File: config.mk
export PLATFORM = asap7
export DESIGN_NAME = msk_demux_buf
export DESIGN_NICKNAME = d
export VERILOG_FILES = /design/src/rtl/msk_demux_buf.sv
export SDC_FILE = /design/constraint.sdc
export NUM_CORES = 1
export LEC_CHECK = 0
export BUFFER_PORTS_ARGS = -buffer_cell BUFx4_ASAP7_75t_R
export CELL_PAD_IN_SITES_DETAIL_PLACEMENT = 1
export CELL_PAD_IN_SITES_GLOBAL_PLACEMENT = 2
export CORE_AREA = 2 2 6.1 6.3
export CORNER = TC
export CTS_BUF_LIST = BUFx16f_ASAP7_75t_R
export CTS_CLUSTER_DIAMETER = 30
export DETAILED_ROUTE_END_ITERATION = 6
export DIE_AREA = 0 0 8.1 8.3
export HOLD_SLACK_MARGIN = 6.0
export PLACE_DENSITY_LB_ADDON = 0.1
export SLEW_MARGIN = 20
export SYNTH_ARGS = -nofsm -noshare
export SYNTH_HDL_FRONTEND = slang
export SYNTH_SLANG_ARGS = --single-unit
File: constraint.sdc
# times in ps, capacitances in fF
create_clock -name clk -period 300 [get_ports clk]
set_input_delay 30 -clock clk [delete_from_list [all_inputs] [get_ports clk]]
set_output_delay 30 -clock clk [all_outputs]
set_load 2 [all_outputs]
File: src/rtl/msk_demux_buf.sv
// Masked 1-to-2 demultiplexing buffer: routes a whole sharing into one of two
// single-entry output channels. Shares are never combined; only sel and the handshake steer.
module msk_demux_buf #(
   parameter int d     = 1,
   parameter int count = 1
) (
   input  logic               clk,
   input  logic               rst_n,
   input  logic               in_valid,
   output logic               in_ready,
   input  logic               sel,
   input  logic [count*d-1:0] in_data,
   output logic               out0_valid,
   input  logic               out0_ready,
   output logic [count*d-1:0] out0_data,
   output logic               out1_valid,
   input  logic               out1_ready,
   output logic [count*d-1:0] out1_data,
   output logic               busy
);

   typedef enum logic {
      EMPTY = 1'b0,
      FULL  = 1'b1
   } chan_state_t;

   chan_state_t        r_state0;
   chan_state_t        r_state1;
   chan_state_t        w_state0Next;
   chan_state_t        w_state1Next;
   logic [count*d-1:0] r_data0;
   logic [count*d-1:0] r_data1;
   logic               w_free0;
   logic               w_free1;
   logic               w_xfer;
   logic               w_load0;
   logic               w_load1;

   // A channel can take a sharing when it is empty or is being drained this cycle.
   assign w_free0  = (r_state0 == EMPTY) || out0_ready;
   assign w_free1  = (r_state1 == EMPTY) || out1_ready;
   assign in_ready = rst_n && (sel ? w_free1 : w_free0);
   assign w_xfer   = in_valid && in_ready;
   assign w_load0  = w_xfer && !sel;
   assign w_load1  = w_xfer && sel;

   always_comb begin
      w_state0Next = r_state0;
      w_state1Next = r_state1;
      if (w_load0) begin
         w_state0Next = FULL;
      end else if ((r_state0 == FULL) && out0_ready) begin
         w_state0Next = EMPTY;
      end
      if (w_load1) begin
         w_state1Next = FULL;
      end else if ((r_state1 == FULL) && out1_ready) begin
         w_state1Next = EMPTY;
      end
   end

   always_ff @(posedge clk or negedge rst_n) begin
      if (!rst_n) begin
         r_state0 <= EMPTY;
         r_state1 <= EMPTY;
      end else begin
         r_state0 <= w_state0Next;
         r_state1 <= w_state1Next;
      end
   end

   // Data registers only move on a load; a pop leaves the stale sharing in place.
   always_ff @(posedge clk or negedge rst_n) begin
      if (!rst_n) begin
         r_data0 <= '0;
         r_data1 <= '0;
      end else begin
         if (w_load0) begin
            r_data0 <= in_data;
         end
         if (w_load1) begin
            r_data1 <= in_data;
         end
      end
   end

   assign out0_valid = (r_state0 == FULL);
   assign out1_valid = (r_state1 == FULL);
   assign out0_data  = r_data0;
   assign out1_data  = r_data1;
   assign busy       = out0_valid || out1_valid;

endmodule

# == Word level (Yosys, flattened, before mapping) ==
# Cells that the tools add are included.
# totals
regBits,4
input_bits,7
output_inout_bits,6
elab_cells,23
# classes
n_mux,5
n_bitwise,2
reduce_logical,12
# op_table
cell,count
$logic_and A1 B1 Y1,6
$mux W1,5
$reduce_bool A2 Y1,2
$logic_or A1 B1 Y1,3
$not A1 Y1,2
$logic_not A1 Y1,1

# == Depth between registers and ports, before layout ==
# Gate-level depths: netlist (run 1).
# logic_depth
depth_word,7
ltp_mapped,3
ltp_nobuf,3

# == Worst setup path before layout (run 1) ==
# OpenSTA, ideal clock, no wires.
# synth_timing
kind,flip-flop to output port
startpoint,reg r_state0 (netlist: out0_valid)
endpoint,out in_ready
arrival_time_ps,144.4
required_ps,270.0
setup_slack_ps,125.6
stages_incl_launch_ff,3
n_path_buf,0
path_cell_list,DFFASRHQNx1 -> OR3x1 -> OA211x2
# synth_via
elab_chain_len,4
# synth_lines
item,line,text
start: declaration,27,chan_state_t r_state0;
start signal: assignment,67,r_state0 <= w_state0Next;
$not A1 Y1,40,assign w_free0 = (r_state0 == EMPTY) || out0_ready;
$logic_or A1 B1 Y1,40,
$mux W1,42,assign in_ready = rst_n && (sel ? w_free1 : w_free0);
$logic_and A1 B1 Y1,42,
end: declaration,10,"output logic in_ready,"
# Every way passes these cells.

# == Worst setup path in the final report (run 1) ==
# Ends and elaborated chain as after synthesis.

==> run metrics, run 1 <==
Pre-antenna DRT Iters=2; placed cell areas=5.67 um^2; global-route wire length before repair=140 um; Synth top area share=0.441; final setup violation count=0; Congestion Overflow GR=0; CTS resizes=0; die height=8.30 um; Die ar.=67.2 um^2; # IOs=13; CTS Sinks=4; worst vdd ir=3.30 mV; Setup crit end kind=output port; Post-Route WL=87 um; Remaining DRCs=0; crit-path max FO=4; total track usage=0.0186; largest net degree at the start of global routing=8; count of different cell masters after synthesis=15; cell row count=15; Initial Util=0.213; WL/cell=1.18 um; Hold Slack=10.4 ps; measured slew at the worst slew-check pin=53.3 ps; maxcap violations=0; Max Fclk=4200 MHz; leading area contributor after synthesis=DFFASRHQNx1; final non-filler cell area=6.71 um^2; Fin. Hold Viols=0; Ant. Diodes=0; Fill cells=106; power per cell area=17,200 mW/mm^2; Crit path arrival time=208 ps; Core Area=16.2 um^2; DR vias/cell=3.72; ANT nets after route=0; max-slew violations=0; initial DRC count=1; H-tree depth=1; Setup crit start kind=register; CP Class=register to output port; vias in the first global route=294; # nets final=53; gpl congestion=0.467; sequential element share of the synthesized area=0.441; Clock transition at path regs=6 ps; Post-Syn Instances=25; root buffer cell=BUFx16f; most common cell after layout, fill and taps aside=BUFx4; RSZ-0062 raised after global routing=no; Yosys reg bits=4; Setup Skew=0.0156 ps; worst skew pair latency=34 ps; Slew HR=0.833; Worst EP required=270 ps; Hold Crit Class=input pin to asynchronous set/reset pin; area of the multi-input gates=1.66 um^2; clk buf depth=2; Syn Area/Cell=0.138 um^2; share of layout cells above drive strength 1=0.523; Setup Buffers After CTS=0; Yosys warnings=1; period utilization=0.793; Mapped Area=3.44 um^2; Tmin final=238 ps; Final HPWL DP=74.4 um; most frequent cells in the layout=12 x BUFx4, 5 x INVx1, 4 x NAND2x1, 4 x DFFASRHQNx1, 4 x TIEHIx1; total negative setup slack=0 ps; status=completed; slack of the critical path=62.1 ps; total power=0.115 mW; register area=1.52 um^2; # port buffers=12; Setup WS pre-CTS=97.1 ps; main area contributors after synthesis=DFFASRHQNx1 44%, NAND2x1 10%, INVx1 6.4%; via count=275; CTS tree=done; Leak=5.42 nW; synthesis-to-finish area growth=94.9%; CTS Buf Count=3; die width=8.10 um
==> per-layer routing <==
metal | routed length [um] | vias to the layer above | track usage | share of wire
M7 | 0 | - | 0 | 0
M6 | 0 | 0 | 0 | 0
M5 | 9 | 0 | 0.0187 | 0.10
M4 | 10 | 10 | 0.0162 | 0.11
M3 | 30 | 18 | 0.0246 | 0.34
M2 | 37 | 134 | 0.0353 | 0.43
M1 | - | 113 | - | -
==> where the power goes <==
part | leakage, nW | switching (mW) | internal (mW)
clock network | 1.53 | 0.0125 | 0.0687
logic | 3.22 | 0.00739 | 0.0102
registers | 0.672 | 0.00130 | 0.0152
==> what timing repair did <==
item                                   CTS  global route
hold buffers                             1             0
setup endpoints to repair                0             0
endpoints found under the hold margin    4             0
==> area by class of cell <==
cell class / count / area share
Multi-Input combinational cell: 15 / 0.248
Sequential cell: 4 / 0.226
Timing Repair Buffer: 13 / 0.193
Clock buffer: 3 / 0.143
Tap cell: 30 / 0.130
Inverter: 5 / 0.0326
Tie cell: 4 / 0.0261
==> registers in the layout (all words and copies together) (netlist names) <==
| signal | flops |
|---|---|
| out1_data | 1 |
| out1_valid | 1 |
| out0_valid | 1 |
| out0_data | 1 |
==> cells by family after synthesis <==
| group | synth area share |
|---|---|
| flip-flops | 0.441 |
| buffers and inverters | 0.0636 |
| AND/OR/NAND/NOR | 0.390 |
| other | 0.0127 |
| AO/OA/AOI/OAI | 0.0932 |
==> worst max-delay path: stages, from the launching register on <==
cell and delay (ps):
DFFASRHQNx1 75, OR3x1 36, OA211x2 35, BUFx4 28
==> metrics by stage <==
| stage | utilization | instances |
|---|---|---|
| floorplan | - | 28 |
| global placement | 0.350 | 70 |
| detailed placement | 0.350 | 70 |
| CTS | 0.414 | 74 |
| global route | 0.414 | 74 |
| finish | 0.414 | 74 |
==> path summary, 6_finish.rpt <==
| check | from | endpoint | slack [ps] | depth (start not counted) |
|---|---|---|---|---|
| worst max-delay path | out0_valid | in_ready | 62 | 3 |
| worst min-delay path | rst_n | out1_data | 10 | 2 |
| worst max register to register | out0_valid | out0_data | 139 | 3 |
| worst min register to register | out0_data | out0_data | 73 | 2 |
| max in group asynchronous | rst_n | out0_valid | 275 | 2 |
| min in group clk | out1_ready | out1_valid | 35 | 3 |
==> synthesized netlist by cell type, drive strengths merged <==
cell type and n:
OA21 1, NOR2 1, DFFASRHQN 4, INV 5, OA211 1, AND3 2, OR2 2, TIEHI 1
OR4 1, NOR3 1, NAND2 4, AO21 1, OR3 1
Power figures use the tool's default switching activity.
==> inputs of run 2 (changes only) <==
==> constraint.sdc (replaced) <==
# times in ps, capacitances in fF
create_clock -name clk -period 210 [get_ports clk]
set_input_delay 21 -clock clk [delete_from_list [all_inputs] [get_ports clk]]
set_output_delay 21 -clock clk [all_outputs]
set_load 2 [all_outputs]
==> run metrics, run 2 (synthesis results as in run 1) <==
H-tree depth=1; measured slew at the worst slew-check pin=27.3 ps; Clock transition at path regs=7 ps; # nets final=56; root buffer cell=BUFx16f; Pre-antenna DRT Iters=1; total track usage=0.0204; Flop pwr share=0.137; period utilization=0.958; Slew HR=0.915; slack of the critical path=8.80 ps; Setup crit end kind=output port; Top delay family on crit path=flip-flops; gpl congestion=0.472; clock share of power=0.696; Net Sw Frac=0.186; # port buffers=12; clk buf depth=2; CP Class=register to output port; status=completed; Leak=5.79 nW; M4 routed WL=12 um; via count=320; most frequent cells in the layout=11 x BUFx4, 5 x INVx1, 4 x NAND2x1, 4 x DFFASRHQNx1, 4 x TIEHIx1; most common cell after layout, fill and taps aside=BUFx4; # IOs=13; RSZ-0062 raised after global routing=no; worst skew pair latency=34 ps; M3 wire length=37 um; worst vdd ir=4.43 mV; Setup Skew=0.0896 ps; Remaining DRCs=0; Comb pwr share=0.167; cell row count=15; Congestion Overflow GR=0; Max Fclk=4970 MHz; CTS Sinks=4; crit-path cells=OR3x1 -> OA211x2 -> BUFx4f; die height=8.30 um; M2 wire length=36 um; area of the multi-input gates=1.66 um^2; Int Power=0.136 mW; Hold Crit Class=input pin to asynchronous set/reset pin; initial DRC count=0; total negative setup slack=0 ps; final setup violation count=0; Setup crit start kind=register; crit-path max FO=2; CTS tree=done; vias in the first global route=306; Core Area=16.2 um^2; Tmin final=201 ps; Ant. Diodes=0; WP buf/inv=1; share of layout cells above drive strength 1=0.553; Post-Route WL=95 um; global-route wire length before repair=149 um; Crit path arrival time=180 ps; largest stage delay on the critical path=58 ps; CTS Buf Count=3; die width=8.10 um; DR vias/cell=4.16; synthesis-to-finish area growth=103%; max-slew violations=0; Sw Pwr=0.0311 mW; Die ar.=67.2 um^2; WL/cell=1.23 um; ANT nets after route=0; Fill cells=115; register area=1.52 um^2; Fin. Hold Viols=0; power per cell area=24,000 mW/mm^2; Slowest-stage cell, CP=DFFASRHQNx1; Setup WS pre-CTS=28.8 ps; largest net degree at the start of global routing=6; Worst EP required=189 ps; maxcap violations=0; Final HPWL DP=79.1 um; Initial Util=0.213
-- run 2: worst paths after layout --
path	start	slack, ps	endpoint	depth (start not counted)
worst max-delay path	out0_valid	9	in_ready	3
worst min-delay path	rst_n	23	out1_valid	3
worst max register to register	out0_valid	49	out0_data	4
worst min register to register	out0_data	73	out0_data	2
max in group asynchronous	rst_n	172	out0_valid	3
min in group clk	out1_ready	27	out1_valid	3
-- run 2: worst min-delay path, stage by stage --
cell   delay, ps
BUFx2         13
BUFx4         24
BUFx2         25
-- run 2: power groups by stage --
stage          combinational (mW)  clock (mW)  sequential, mW
6_report                   0.0280       0.116          0.0228
5_1_grt                    0.0294       0.119          0.0230
4_1_cts                    0.0285       0.117          0.0229
3_5_place_dp               0.0268           0          0.0233
3_3_place_gp               0.0266           0          0.0232
2_1_floorplan              0.0122           0          0.0237
-- run 2: area by class of cell --
cell class	instances	share of cell area
Timing Repair Buffer	16	0.224
Sequential cell	4	0.218
Tie cell	4	0.0251
Multi-Input combinational cell	15	0.238
Inverter	5	0.0314
Tap cell	30	0.126
Clock buffer	3	0.138
-- run 2: timing repair --
| action | 4_1_cts | 5_1_grt |
|---|---|---|
| setup buffers | 1 | 0 |
| resized for setup | 0 | 1 |
| pin swaps | 0 | 1 |
| hold buffers | 2 | 0 |
| endpoints found under the hold margin | 4 | 0 |
| setup endpoints to repair | 1 | 1 |
-- run 2: through the flow --
step                      cells  utilization  power [mW]  hold slack, ps  cell area, um^2
after floorplan              28            -      0.0358          -0.163             3.57
after global placement       71        0.356      0.0498            22.2             5.76
after CTS                    77        0.430       0.168            23.0             6.95
final                        77        0.431       0.167            22.7             6.97
after global routing         77        0.431       0.172            23.8             6.97
after detailed placement     71        0.356      0.0500            22.1             5.76
-- run 2: metal layers --
layer | up-vias | share of wire | global-route usage
M1 | 119 | - | -
M2 | 172 | 0.38 | 0.0327
M3 | 20 | 0.39 | 0.0292
M4 | 9 | 0.13 | 0.0204
M5 | 0 | 0.11 | 0.0218
M6 | 0 | 0 | 0
M7 | - | 0 | 0
==> inputs of run 3 (changes only) <==
--- a/config.mk
+++ b/config.mk
@@ -16,6 +16,7 @@
 export DIE_AREA = 0 0 8.1 8.3
 export HOLD_SLACK_MARGIN = 6.0
 export PLACE_DENSITY_LB_ADDON = 0.1
+export SETUP_SLACK_MARGIN = 50.0
 export SLEW_MARGIN = 20
 export SYNTH_ARGS = -nofsm -noshare
 export SYNTH_HDL_FRONTEND = slang
==> run metrics, run 3 (synthesis results as in run 1) <==
register area=1.52 um^2; initial DRC count=7; max-slew violations=0; share of layout cells above drive strength 1=0.612; Ant. Diodes=0; synthesis-to-finish area growth=116%; Congestion Overflow GR=0; Setup Skew=0.0856 ps; root buffer cell=BUFx16f; crit path from=out0_valid; final setup violation count=0; total negative setup slack=0 ps; Leak=6.73 nW; period utilization=0.955; clk buf depth=2; area of the multi-input gates=1.72 um^2; gpl congestion=0.472; CTS Buf Count=3; # nets final=58; total power=0.171 mW; crit-path cells=OR3x1 -> OA211x2 -> BUFx6f; largest stage delay on the critical path=58 ps; worst vdd ir=4.65 mV; total track usage=0.0203; Die ar.=67.2 um^2; M3 wire length=35 um; Slew HR=0.915; Setup crit end kind=output port; CP Class=register to output port; ANT nets after route=0; Hold Crit Class=input pin to asynchronous set/reset pin; placed insts=71; largest net degree at the start of global routing=8; r2r startpoint=out0_valid; R2R cell count=5; RR Endpoint=out0_data; M2 wire length=36 um; status=completed; measured slew at the worst slew-check pin=27.1 ps; vias in the first global route=314; Final HPWL DP=79.4 um; Max Fclk=4980 MHz; H-tree depth=1; WL/cell=1.20 um; Post-Route WL=95 um; Worst EP required=189 ps; die height=8.30 um; M4 routed WL=12 um; Fin. Hold Viols=0; Crit path arrival time=180 ps; Setup crit start kind=register; global-route wire length before repair=153 um; worst skew pair latency=34 ps; Pre-antenna DRT Iters=2; Fill cells=114; via count=306; power per cell area=23,000 mW/mm^2; crit-path max FO=2; Initial Util=0.213; CTS Sinks=4; Remaining DRCs=0; # IOs=13; Core Area=16.2 um^2; DR vias/cell=3.87; Tmin final=201 ps; Reg2Reg Setup Slack=36 ps; most common cell after layout, fill and taps aside=BUFx4; Final Non-Filler Cells=79; cell row count=15; CTS tree=done; die width=8.10 um; # port buffers=12; RSZ-0062 raised after global routing=yes; top sig layer=M5; most frequent cells in the layout=8 x BUFx4, 4 x NAND2x1, 4 x DFFASRHQNx1, 4 x TIEHIx1, 4 x BUFx6f; Clock transition at path regs=7 ps; Slowest-stage cell, CP=DFFASRHQNx1; maxcap violations=0
==> run 3: cell types whose count changed in the layout (fill, tap and decap cells not counted), sizes merged <==
cell / before / now
BUF: 19 / 21
==> run 3: layout make-up <==
cell class                 instances  share of cell area
tie                                4              0.0236
timing repair buffer              18               0.259
clock buffer                       3               0.130
sequential                         4               0.204
inverter                           5              0.0334
tap                               30               0.118
multi-input combinational         15               0.232
==> run 3: timing repair <==
| action | in CTS | in global routing |
|---|---|---|
| cloned | 0 | 0 |
| hold buffers | 1 | 1 |
| setup buffers | 2 | 1 |
| endpoints found under the hold margin | 4 | 4 |
| pin swaps | 4 | 3 |
| gates resized for setup | 9 | 1 |
| setup endpoints to repair | 6 | 6 |
==> run 3: how the worst max path moves through the flow <==
stage	to	slack (ps)	cells past startpoint
2_1_floorplan	in_ready	45	2
3_3_place_gp	in_ready	32	3
3_5_place_dp	in_ready	29	3
4_1_cts	in_ready	8	3
5_1_grt	in_ready	5	3
6_report	in_ready	9	3
==> run 3: report_power, final <==
part | switching, mW | internal (mW)
Clock | 0.0182 | 0.0981
Combinational | 0.0130 | 0.0188
Sequential | 0.00111 | 0.0217
==> run 3: metal layers <==
layer,GRT usage,vias to the layer above
M6,0,0
M5,0.0212,0
M4,0.0162,11
M1,-,123
M2,0.0353,152
M3,0.0302,20
M7,0,-
==> run 3: worst max-delay path, delay by kind of cell, from the launching register on <==
| family | cells | cell delay (ps) |
|---|---|---|
| DFF | 1 | 58 |
| AOI/OAI and AO/OA | 1 | 37 |
| and+or+nand+nor | 1 | 32 |
| buffers and inverters | 1 | 19 |
==> run 3: metrics by stage <==
stage,hold WS [ps],setup WS (ps),instance area (um^2),util
floorplan,-0.163,44.7,3.57,-
global placement,22.2,32.0,5.76,0.356
detailed placement,22.1,29.1,5.76,0.356
CTS,1.23,8.46,7.20,0.445
global route,24.3,5.26,7.42,0.459
finish,22.3,9.37,7.42,0.459
